==> src/rtl/uart_core.sv <==
// 8N1 UART with TX/RX byte FIFOs and a small register file (data, status, int-enable, divisor).
// The serial timing is clocked from clk. A divisor value below 4 is treated as 4.

module uart_fifo #(
    parameter int DEPTH = 4,
    parameter int AW    = $clog2(DEPTH)
) (
    input  logic       clk,
    input  logic       reset,
    input  logic       push,
    input  logic       pop,
    input  logic [7:0] wdata,
    output logic [7:0] rdata,
    output logic       full,
    output logic       empty
);
    logic [7:0]    mem_q [DEPTH];
    logic [AW-1:0] wr_ptr_q, wr_ptr_d, rd_ptr_q, rd_ptr_d;
    logic [AW:0]   cnt_q, cnt_d;
    logic          do_push, do_pop;

    assign empty   = (cnt_q == '0);
    assign full    = (cnt_q == (AW+1)'(DEPTH));
    assign do_pop  = pop && !empty;
    // A full FIFO still accepts a push in the same cycle that it pops.
    assign do_push = push && (!full || do_pop);
    assign rdata   = mem_q[rd_ptr_q];

    always_comb begin
        wr_ptr_d = wr_ptr_q;
        rd_ptr_d = rd_ptr_q;
        cnt_d    = cnt_q;
        if (do_push) wr_ptr_d = wr_ptr_q + AW'(1);
        if (do_pop)  rd_ptr_d = rd_ptr_q + AW'(1);
        case ({do_push, do_pop})
            2'b10:   cnt_d = cnt_q + (AW+1)'(1);
            2'b01:   cnt_d = cnt_q - (AW+1)'(1);
            default: cnt_d = cnt_q;
        endcase
    end

    always_ff @(posedge clk or negedge reset) begin
        if (!reset) begin
            wr_ptr_q <= '0;
            rd_ptr_q <= '0;
            cnt_q    <= '0;
        end else begin
            wr_ptr_q <= wr_ptr_d;
            rd_ptr_q <= rd_ptr_d;
            cnt_q    <= cnt_d;
        end
    end

    always_ff @(posedge clk) begin
        if (do_push) mem_q[wr_ptr_q] <= wdata;
    end
endmodule

module uart_core #(
    parameter int          FIFO_DEPTH = 4,
    parameter logic [15:0] DIV_RESET  = 16'd434
) (
    input  logic        clk,
    input  logic        reset,
    input  logic        io_write,
    input  logic        io_read,
    input  logic [3:0]  io_addr,
    input  logic [15:0] io_wdata,
    output logic [15:0] io_rdata,
    input  logic        rx,
    output logic        tx,
    output logic        uart_intr
);
    typedef enum logic [1:0] {S_IDLE, S_START, S_DATA, S_STOP} state_t;

    logic [15:0] div_q, div_d, div_eff;
    logic [1:0]  int_en_q, int_en_d;
    logic        overrun_q, overrun_d;

    logic        tx_push, tx_pop, tx_full, tx_empty, tx_busy, tx_bit_end;
    logic [7:0]  tx_head;
    logic        rx_pop, rx_full, rx_empty;
    logic [7:0]  rx_head;

    state_t      tx_state_q;
    logic [15:0] tx_cnt_q, tx_div_q;
    logic [2:0]  tx_bit_q;
    logic [7:0]  tx_shift_q;
    logic        tx_q;

    state_t      rx_state_q;
    logic [15:0] rx_cnt_q, rx_div_q;
    logic [2:0]  rx_bit_q;
    logic [7:0]  rx_shift_q;
    logic        rx_push_q;
    logic        rx_meta_q, rx_sync_q, rx_prev_q;

    assign div_eff   = (div_q < 16'd4) ? 16'd4 : div_q;
    assign tx_push   = io_write && (io_addr == 4'd0);
    assign rx_pop    = io_read && (io_addr == 4'd0);
    assign tx_busy   = (tx_state_q != S_IDLE);
    assign tx        = tx_q;
    assign uart_intr = (int_en_q[0] && !rx_empty) || (int_en_q[1] && tx_empty);

    uart_fifo #(.DEPTH(FIFO_DEPTH)) u_tx_fifo (
        .clk(clk), .reset(reset), .push(tx_push), .pop(tx_pop),
        .wdata(io_wdata[7:0]), .rdata(tx_head), .full(tx_full), .empty(tx_empty)
    );

    uart_fifo #(.DEPTH(FIFO_DEPTH)) u_rx_fifo (
        .clk(clk), .reset(reset), .push(rx_push_q), .pop(rx_pop),
        .wdata(rx_shift_q), .rdata(rx_head), .full(rx_full), .empty(rx_empty)
    );

    always_comb begin
        case (io_addr)
            4'd0:    io_rdata = rx_empty ? 16'h0 : {8'h0, rx_head};
            4'd1:    io_rdata = {10'h0, overrun_q, tx_busy, tx_full, tx_empty, rx_full, !rx_empty};
            4'd2:    io_rdata = {14'h0, int_en_q};
            4'd3:    io_rdata = div_q;
            default: io_rdata = 16'h0;
        endcase
    end

    always_comb begin
        div_d     = div_q;
        int_en_d  = int_en_q;
        overrun_d = overrun_q;
        if (io_write) begin
            case (io_addr)
                4'd1:    if (io_wdata[5]) overrun_d = 1'b0;
                4'd2:    int_en_d = io_wdata[1:0];
                4'd3:    div_d = io_wdata;
                default: ;
            endcase
        end
        if (rx_push_q && rx_full && !rx_pop) overrun_d = 1'b1;
    end

    always_ff @(posedge clk or negedge reset) begin
        if (!reset) begin
            div_q     <= DIV_RESET;
            int_en_q  <= 2'b00;
            overrun_q <= 1'b0;
        end else begin
            div_q     <= div_d;
            int_en_q  <= int_en_d;
            overrun_q <= overrun_d;
        end
    end

    // Each bit latches the current divisor, so divisor writes land on bit boundaries.
    assign tx_bit_end = (tx_cnt_q == tx_div_q - 16'd1);
    assign tx_pop     = !tx_empty &&
                        ((tx_state_q == S_IDLE) || ((tx_state_q == S_STOP) && tx_bit_end));

    always_ff @(posedge clk or negedge reset) begin
        if (!reset) begin
            tx_state_q <= S_IDLE;
            tx_cnt_q   <= 16'd0;
            tx_div_q   <= 16'd4;
            tx_bit_q   <= 3'd0;
            tx_shift_q <= 8'h00;
            tx_q       <= 1'b1;
        end else if (tx_state_q == S_IDLE) begin
            if (!tx_empty) begin
                tx_state_q <= S_START;
                tx_shift_q <= tx_head;
                tx_cnt_q   <= 16'd0;
                tx_div_q   <= div_eff;
                tx_q       <= 1'b0;
            end
        end else if (!tx_bit_end) begin
            tx_cnt_q <= tx_cnt_q + 16'd1;
        end else begin
            tx_cnt_q <= 16'd0;
            tx_div_q <= div_eff;
            case (tx_state_q)
                S_START: begin
                    tx_state_q <= S_DATA;
                    tx_bit_q   <= 3'd0;
                    tx_q       <= tx_shift_q[0];
                    tx_shift_q <= {1'b0, tx_shift_q[7:1]};
                end
                S_DATA: begin
                    if (tx_bit_q == 3'd7) begin
                        tx_state_q <= S_STOP;
                        tx_q       <= 1'b1;
                    end else begin
                        tx_bit_q   <= tx_bit_q + 3'd1;
                        tx_q       <= tx_shift_q[0];
                        tx_shift_q <= {1'b0, tx_shift_q[7:1]};
                    end
                end
                default: begin
                    if (!tx_empty) begin
                        tx_state_q <= S_START;
                        tx_shift_q <= tx_head;
                        tx_q       <= 1'b0;
                    end else begin
                        tx_state_q <= S_IDLE;
                    end
                end
            endcase
        end
    end

    always_ff @(posedge clk or negedge reset) begin
        if (!reset) begin
            rx_meta_q <= 1'b1;
            rx_sync_q <= 1'b1;
            rx_prev_q <= 1'b1;
        end else begin
            rx_meta_q <= rx;
            rx_sync_q <= rx_meta_q;
            rx_prev_q <= rx_sync_q;
        end
    end

    // START samples at half a bit; later samples fall mid-bit, one divisor apart.
    always_ff @(posedge clk or negedge reset) begin
        if (!reset) begin
            rx_state_q <= S_IDLE;
            rx_cnt_q   <= 16'd0;
            rx_div_q   <= 16'd4;
            rx_bit_q   <= 3'd0;
            rx_shift_q <= 8'h00;
            rx_push_q  <= 1'b0;
        end else begin
            rx_push_q <= 1'b0;
            case (rx_state_q)
                S_IDLE: begin
                    if (rx_prev_q && !rx_sync_q) begin
                        rx_state_q <= S_START;
                        rx_cnt_q   <= 16'd0;
                        rx_div_q   <= div_eff;
                    end
                end
                S_START: begin
                    if (rx_cnt_q == (rx_div_q >> 1) - 16'd1) begin
                        rx_cnt_q   <= 16'd0;
                        rx_div_q   <= div_eff;
                        rx_bit_q   <= 3'd0;
                        rx_state_q <= rx_sync_q ? S_IDLE : S_DATA;
                    end else begin
                        rx_cnt_q <= rx_cnt_q + 16'd1;
                    end
                end
                S_DATA: begin
                    if (rx_cnt_q == rx_div_q - 16'd1) begin
                        rx_cnt_q   <= 16'd0;
                        rx_div_q   <= div_eff;
                        rx_shift_q <= {rx_sync_q, rx_shift_q[7:1]};
                        if (rx_bit_q == 3'd7) rx_state_q <= S_STOP;
                        else                  rx_bit_q   <= rx_bit_q + 3'd1;
                    end else begin
                        rx_cnt_q <= rx_cnt_q + 16'd1;
                    end
                end
                default: begin
                    if (rx_cnt_q == rx_div_q - 16'd1) begin
                        rx_cnt_q   <= 16'd0;
                        rx_push_q  <= rx_sync_q;
                        rx_state_q <= S_IDLE;
                    end else begin
                        rx_cnt_q <= rx_cnt_q + 16'd1;
                    end
                end
            endcase
        end
    end
endmodule
==> config.mk <==
export PLATFORM = ihp-sg13g2
export DESIGN_NAME = uart_core
export DESIGN_NICKNAME = d
export VERILOG_FILES = /design/src/rtl/uart_core.sv
export SDC_FILE = /design/constraint.sdc
export NUM_CORES = 1
export LEC_CHECK = 0
export ABC_CLOCK_PERIOD_IN_PS = 4700
export BUFFER_PORTS_ARGS = -buffer_cell sg13g2_buf_4
export CORE_ASPECT_RATIO = 1.1
export CORE_MARGIN = 18
export CORE_UTILIZATION = 25
export DETAILED_ROUTE_END_ITERATION = 7
export GPL_ROUTABILITY_DRIVEN = 1
export SLEW_MARGIN = 20
export SYNTH_ARGS = -nofsm -noshare
export SYNTH_HDL_FRONTEND = slang
export SYNTH_SLANG_ARGS = --single-unit
==> constraint.sdc <==
create_clock -name clk -period 4.7 [get_ports clk]
set_input_delay 0.235 -clock clk [delete_from_list [all_inputs] [get_ports clk]]
set_output_delay 0.235 -clock clk [all_outputs]
set_load 0.01 [all_outputs]
# Word level (Yosys, flattened, before mapping)
# Memory sizes are Yosys's and may differ from the RTL's.
# Index checks and enable logic that the tools add are counted.
# classes
n_eq_ne	28
n_reduce_logical	51
order_cmp	1
mux	58
addsub	15
div_mod_pow	0
bitwise	1
mul	0
shift	0
# ops
cell	n
two-way mux 16 bit	13
one-hot mux 16 bit (4 select lines)	1
equality test 16 bit	3
one-hot mux 16 bit (3 select lines)	1
two-way mux 8 bit	5
adder 16 x 1 -> 16 bit, second input constant	2
one-hot mux 16 bit (2 select lines)	1
subtractor 16 x 1 -> 16 bit, second input constant	2
one-hot mux 3 bit (2 select lines)	4
two-way mux 2 bit	10
nonzero test 2 bit	9
< comparator 16 x 3 -> 1 bit, second input constant	1
one-hot mux 8 bit (2 select lines)	1
subtractor 15 x 1 -> 16 bit, second input constant	1
two-way mux 1 bit	15
!= test 2 bit, second input constant	7
logical AND 1 bit	13
adder 3 x 1 -> 3 bit, second input constant	4
equality test 3 bit, second input constant	4
two-way mux 3 bit	4
AND reduction 4 bit	3
equality test 2 bit, second input constant	5
AND reduction 2 bit	5
adder 2 x 1 -> 2 bit, second input constant	4
other kinds (18)	36
# totals
mem_bits_ro	0
regBits	128
memories	2
in_bits	25
ram_bits	64
wordCells	180
latch_bits	0
# memory_table
name	depth	width	read_ports	rd_clocked_by_memory_dff	wr	line_no	rtl
u_rx_fifo.mem_q	4	8	1	0	1	17	logic [7:0] mem_q [DEPTH];
u_tx_fifo.mem_q	4	8	1	0	1	17	

# Logic depth before layout (Yosys ltp)
# Gate-level depths: netlist of run 1.
# depth
word_depth	10
mapped_depth	14
ltp_nobuf	8

# Hierarchy
# Synthesis of run 1 repeated with hierarchy kept, for this count alone.
# hier_totals
cells_unflattened	1034
hier_area_um2	19299.2
# by_module_without_submodules
mod	cells_each	n_inst	area_per_inst_um2	seq_area_each_um2
uart_core	780	1	12669.4	5584.7
uart_fifo	127	2	3314.9	1910.6

# Worst setup path before layout of run 1
# No wires, ideal clock.
# synth_path
path_kind	reg-to-reg
start	register rx_div_q[8]
end	register rx_div_q[6]
setup_slack_ns	2.862
arrival_time_ns	1.717
path_stages_with_launch	14
required_time_ns	4.578
setup_ns	0.122
period_less_slack_ns	1.838
path_cell_list	dfrbpq_1 > buf_16 > nor4_2 > nand4_1 > buf_4 > or3_1 > a21o_1 > or4_1 > buf_4 > o21ai_1 > a21o_2 > buf_8 > buf_16 > mux2_1
# synth_via
elab_chain_len	4
word_cells_on_any_way	7
# synth_lines
item	line_no	rtl
start, declared	92	logic [15:0] rx_cnt_q, rx_div_q;
start signal, assigned	236	rx_div_q <= div_eff;
start signal, assigned	242	rx_div_q <= div_eff;
start signal, assigned	252	rx_div_q <= div_eff;
subtractor 16 x 1 -> 16 bit or subtractor 15 x 1 -> 16 bit (tied branches)	250, 240	
equality test 16 bit, on equally long branches	250, 240	
!= test 2 bit (no source line)	--	
AND reduction 4 bit (no source line) (*)	--	
# Every way passes the cells marked *; elsewhere a longest branch is shown, timed or not.
# A chain may end at the register's enable or synchronous reset.

# Final worst setup path of run 1
# layout_path
start	register tx_div_q[0]
end	register tx_div_q[11]
# layout_via
elab_chain_len	4
# layout_lines
item	line_no	rtl
start, declared	86	logic [15:0] tx_cnt_q, tx_div_q;
start signal, assigned	170	tx_div_q <= div_eff;
start signal, assigned	177	tx_div_q <= div_eff;
subtractor 16 x 1 -> 16 bit	153	assign tx_bit_end = (tx_cnt_q == tx_div_q - 16'd1);
equality test 16 bit	153	
nonzero test 2 bit (no source line)	--	
AND reduction 2 bit (no source line)	--	
# No other way between the ends.

==> results of run 1 <==
## cell families after synthesis
| kind of cell | Yosys count | synth area share (%) |
|---|---|---|
| xor gates and xnor gates | 78 | 5.78 |
| other | 1 | 0.0371 |
| DFF | 192 | 48.0 |
| muxes | 141 | 14.8 |
| buffers and inverters | 144 | 6.98 |
| AOI/OAI and AO/OA | 117 | 6.14 |
| and+or+nand+nor | 385 | 18.3 |
## path summary, 6_finish.rpt
check / start / endpoint / slack, ns / cells past startpoint
worst max register to register: tx_div_q[0] / tx_div_q[11] / 1.84 / 12
max in group asynchronous: reset / tx_shift_q[6] / 3.34 / 6
worst max-delay path: tx_div_q[0] / tx_div_q[11] / 1.84 / 12
worst min register to register: rx_meta_q / rx_sync_q / 0.19 / 0
worst min-delay path: rx / rx_meta_q / 0.07 / 2
min in group asynchronous: reset / tx_cnt_q[15] / 0.33 / 2
## where the power goes
part,internal [mW],switching [mW]
registers,2.71,0.276
clock network,1.51,0.590
logic,0.589,0.569
## critical path, stage by stage, from the launching register on
cell	delay (ns)
dfrbpq_1	0.20
or2_1	0.18
nor3_2	0.18
buf_1	0.19
nand3_1	0.11
a221oi_1	0.18
nand4_1	0.33
or2_1	0.27
o21ai_1	0.23
buf_1	0.26
buf_1	0.21
buf_1	0.20
mux2_1	0.20
## flip-flops by register name, indices dropped and copies added (netlist names), 16 cells and up
| name | flops |
|---|---|
| rx_div_q | 16 |
| tx_cnt_q | 16 |
| rx_cnt_q | 16 |
| div_q | 16 |
| tx_div_q | 16 |
| u_rx_fifo.mem_q | 32 |
| u_tx_fifo.mem_q | 32 |
## cell usage after synthesis (26+ instances only)
cell type  count  share of area (%)
dfrbpq_1     192                 48
mux2_1       118                 11
nor2_1        83                3.1
nand2_1       70                2.6
xnor2_1       51                3.8
inv_1         50                1.4
o21ai_1       49                2.3
buf_1         46                1.7
nand4_1       30                1.7
and2_1        28                1.3
nor3_1        27                1.3
xor2_1        27                2.0
nand3_1       26                1.2
## final cells by class
class                   count  area [um2]
clock buffers              49        2220
fillers                  5059       55400
inverters                  51         279
multi-input cells         721        8810
flip-flops and latches    192        9410
tie cells                  64         464
repair buffers             91         965
## per-layer routing
layer	GRT usage, %	vias up
Metal3	6.80	157
Metal2	13.0	3536
Metal1	-	3981
Metal4	0.0994	0
Metal5	0	-
## metrics by stage
step                hold WS [ns]  utilization, %  total power, mW  setup slack (ns)
finish                    0.0654            28.6             6.25              1.84
global route              0.0270            28.6             6.49              1.64
CTS                       0.0255            28.6             6.26              1.89
detailed placement         0.188            25.7             4.15              1.89
global placement           0.190            25.7             4.11              2.00
floorplan                  0.184               -             3.96              2.86
==> summary.txt, run 1 <==
Setup path
  • CP Max Fanout: 8
  • CP arrival: 3.03 ns
  • Worst Setup Path Type: reg2reg
  • Startpoint Class: flip-flop
  • Crit path required time: 4.87 ns
  • Critical Path End Type: flip-flop

Floorplanning
  • Ports: 43
  • Die height: 330 um
  • Initial core utilization: 25.3%
  • Die width: 303 um
  • Well Taps: 0
  • Die Area: 99800 um2
  • FP Rows: 77
  • Core area: 77500 um2

Detailed routing
  • # DRC: 0
  • Drt total wl: 36200 um
  • Average wire per standard cell: 31.0 um
  • Wl on Metal2: 20500 um
  • Via count: 7674
  • DR WL Metal4: 1190 um
  • Metal3 WL: 14500 um
  • Iteration-0 DRC count of the detailed router: 440
  • Post-route ant nets: 0
  • Count of TritonRoute iterations in the first routing pass: 5
  • DR vias/cell: 6.57
  • DR top layer: Metal4

Synthesis
  • Mapped Avg Cell Area: 18.5 um2
  • Mapped Cells: 1058
  • Yosys warnings: 1
  • Netlist Area Pre-Place: 19600 um2
  • Synth cell types: 42
  • Seq/Total Area, Yosys: 48.0%
  • #FFs+latches synth: 192
  • Main synth FF type: dfrbpq_1

STA
  • Final setup TNS: 0 ns
  • Unrepaired setup endpoints after global routing: no
  • Period utilization: 60.8%
  • Relative slew margins: 68.4%
  • Setup-failing EPs final: 0
  • Clock skew: 0.00485 ns
  • Max-fanout violation count: 1
  • Final hold violation count: 0
  • Worst Tran Pin Value: 0.792 ns
  • Final worst path period need: 2.86 ns
  • Max Slew Vio Count: 0
  • Peak Freq: 0.350 GHz

Clock network
  • CTS buffer count: 49
  • Setup bufs post-CTS: 0
  • Post_cts resized: 0
  • CTS Hold Buffers Added: 0
  • Clock slew at reported path FFs: 0.02 ns
  • Clk Latency, worst-skew pair: 0.29 ns
  • Clock Tree Buf Depth: 3
  • CTS tree: built
  • Clk sink count: 192
  • CTS root buffer: buf_16
  • H-tree levels: 5

Finish
  • Layout Cells excl Fill: 1168
  • Most common cell after layout, fill and taps aside: dfrbpq_1
  • Share of cells above drive strength 1: 9.76%
  • Fin area: 22100 um2
  • Leading cell types in the layout, fill and taps excluded: dfrbpq_1 (192), mux2_1 (118), nor2_1 (83)
  • NumNets Final: 1195
  • Antenna cell count: 0
  • Layout overhead on the synthesized area: 13.1%

Place
  • Post-DP HPWL: 27800 um
  • Placed insts: 1119
  • Dpl cell area: 19900 um2
  • Port bufs: 42
  • Final GP Congestion: 0.469

Status
  • Outcome: complete, but fails checks
  • Failing checks: max-fanout violations

Global routing
  • Largest net degree at the start of global routing: 17
  • Initial antenna violation count: 0
  • Global Route Usage Sum: 4.80%
  • Global-route wire length before repair: 56000 um
  • Vias in the first global route: 7945
  • Total grt overflow: 0

Power
  • Leak Pwr: 3600 nW
  • Pwr Density: 282 nW/um2
  • Max IR drop VDD: 7640 uV

Job
  • Max-cap violations: 0

Hold path
  • Worst Hold Class: in2reg
Power figures use the tool's default switching activity.
==> run 2, diff against run 1 <==
--- a/config.mk
+++ b/config.mk
@@ -5,7 +5,7 @@
 export SDC_FILE = /design/constraint.sdc
 export NUM_CORES = 1
 export LEC_CHECK = 0
-export ABC_CLOCK_PERIOD_IN_PS = 4700
+export ABC_CLOCK_PERIOD_IN_PS = 2400
 export BUFFER_PORTS_ARGS = -buffer_cell sg13g2_buf_4
 export CORE_ASPECT_RATIO = 1.1
 export CORE_MARGIN = 18
==> constraint.sdc (replaced) <==
create_clock -name clk -period 2.4 [get_ports clk]
set_input_delay 0.12 -clock clk [delete_from_list [all_inputs] [get_ports clk]]
set_output_delay 0.12 -clock clk [all_outputs]
set_load 0.01 [all_outputs]
==> run 2 against run 1 <==
Net effect:
- the flow still finishes with violations (max-fanout violations)
- largest power group unchanged
- clock power grew 97%
- largest cell class unchanged
- power is 97% higher
- register-to-register slack got worse by 1.7 ns
- worst hold slack got worse by 0.030 ns
- critical path type unchanged
- sequential power rose by 96%
- die area did not move
- first-iteration DRC count is 20% higher
- wire length rose by 1.6%
==> summary.txt, run 2 (same netlist as run 1, synthesis figures left out) <==
Floorplanning
  • Ports: 43
  • Core area: 77500 um2
  • Initial core utilization: 25.3%
  • Die Area: 99800 um2
  • Die width: 303 um
  • Die height: 330 um
  • Well Taps: 0
  • FP Rows: 77

Clock network
  • CTS root buffer: buf_16
  • Clock slew at reported path FFs: 0.02 ns
  • Post_cts resized: 0
  • CTS buffer count: 49
  • Clock Tree Buf Depth: 3
  • CTS tree: built
  • Clk Latency, worst-skew pair: 0.30 ns
  • Clk sink count: 192
  • H-tree levels: 5

Finish
  • Fin area: 22500 um2
  • Biggest regs: u_rx_fifo.mem_q x32, u_tx_fifo.mem_q x32
  • NumNets Final: 1223
  • Share of cells above drive strength 1: 10.3%
  • Most common cell after layout, fill and taps aside: dfrbpq_1
  • Antenna cell count: 0
  • Leading cell types in the layout, fill and taps excluded: dfrbpq_1 (192), mux2_1 (118), nor2_1 (83)
  • Layout overhead on the synthesized area: 14.7%
  • Fill cells: 5027

STA
  • Period utilization: 92.5%
  • Max Slew Vio Count: 0
  • Final setup TNS: 0 ns
  • Peak Freq: 0.451 GHz
  • Max-fanout violation count: 1
  • Final hold violation count: 0
  • Setup-failing EPs final: 0
  • Worst Tran Pin Value: 0.368 ns
  • Clock skew: 0.00814 ns
  • Relative slew margins: 85.3%
  • Final worst path period need: 2.22 ns

Power
  • Pwr Total: 12.3 mW
  • Pwr Density: 547 nW/um2
  • Leak Pwr: 3590 nW
  • Max IR drop VDD: 10200 uV

Global routing
  • Global-route wire length before repair: 57400 um
  • Vias in the first global route: 8237
  • Largest net degree at the start of global routing: 17
  • Metal4 Use GR: 0.255%
  • Metal3 Use GR: 7.14%
  • Initial antenna violation count: 0
  • Global Route Usage Sum: 4.89%
  • Total grt overflow: 0
  • GR Util Metal2: 12.9%
  • Busiest layer in global routing: Metal2

Detailed routing
  • Via count: 7839
  • Post-route ant nets: 0
  • Count of TritonRoute iterations in the first routing pass: 4
  • Metal3 WL: 15100 um
  • DR vias/cell: 6.55
  • Iteration-0 DRC count of the detailed router: 530
  • # DRC: 0
  • Drt total wl: 36800 um
  • Wl on Metal2: 20500 um
  • DR WL Metal4: 1260 um
  • Average wire per standard cell: 30.8 um

Status
  • Failing checks: max-fanout violations
  • Outcome: complete, but fails checks

Setup path
  • Crit path top cell by count: nand4_1
  • Cell Chain, Critical Path: nand2b_1 -> nor4_1 -> nand4_1 -> xnor2_1 -> nand4_1 -> or2_1 -> o21ai_1 -> buf_2 -> buf_1 -> mux2_1
  • Flop-to-flop setup slack: 0.18 ns
  • Startpoint Class: flip-flop
  • CP max stage delay: 0.24 ns
  • R2R cell count: 10
  • Worst Setup Path Type: reg2reg
  • CP arrival: 2.39 ns
  • Slowest CP cell: dfrbpq_1
  • Critical Path End Type: flip-flop
  • Crit path required time: 2.57 ns
  • CP Max Fanout: 8

Place
  • Port bufs: 42
  • Dpl cell area: 20000 um2
  • Post-DP HPWL: 27800 um
  • Final GP Congestion: 0.480

Job
  • Max-cap violations: 0

Hold path
  • Worst Hold Class: in2reg
  • Hold path cells: 2
[run 2: changes by cell type in the layout (fill, tap and decap cells not counted)]
cell and delta:
dlygate4sd3_1 +11, buf_1 +8, buf_2 +9
[run 2: what timing repair did]
action                                 in CTS  in global routing
hold buffers                               10                  1
endpoints found under the hold margin      10                  1
setup endpoints to repair                   0                 19
setup buffers                               0                  2
[run 2: cell type report]
type	instances	area [um2]	share of cell area (%)
tie cells	64	464	2.07
flip-flops and latches	192	9410	41.9
multi-input cells	721	8810	39.2
inverters	51	279	1.24
clock buffers	49	2220	9.89
repair buffers	119	1280	5.72
[run 2: metal layers]
layer	vias to the layer above	share of wire, %
Metal1	4040	-
Metal4	2	3.4
Metal3	165	41
Metal5	-	0.019
Metal2	3632	56
[run 2: path summary, 6_finish.rpt]
| check | startpoint | endpoint |
|---|---|---|
| worst max-delay path | tx_div_q[2] | tx_div_q[14] |
| worst max register to register | tx_div_q[2] | tx_div_q[14] |
| min in group asynchronous | reset | rx_div_q[9] |
| max in group asynchronous | reset | u_tx_fifo.cnt_q[2] |
| worst min-delay path | io_wdata[7] | div_q[7] |
| worst min register to register | rx_meta_q | rx_sync_q |
[run 2: through the flow]
step                      util, %  instances  hold slack, ns  worst slack [ns]
after floorplan                 -       1121           0.171             0.562
after CTS                    28.9       1193        0.000598             0.141
after detailed placement     25.9       1134           0.186             0.163
after global routing         29.0       1196         0.00164           -0.0280
after global placement       25.9       1134           0.188             0.268
final                        29.0       1196          0.0350             0.181
[run 2: where the power goes]
part           internal, mW  switching (mW)  total [mW]
combinational          1.18            1.12        2.30
sequential             5.31           0.559        5.87
clock                  2.96            1.17        4.13
[run 2: worst max-delay path, delay by kind of cell (launching register included)]
family                 cells  cell delay [ns]
AND/OR/NAND/NOR            5             1.07
buffers and inverters      2             0.33
flip-flops                 1             0.24
multiplexers               1             0.20
AO/OA/AOI/OAI              1             0.16
XOR/XNOR                   1             0.11
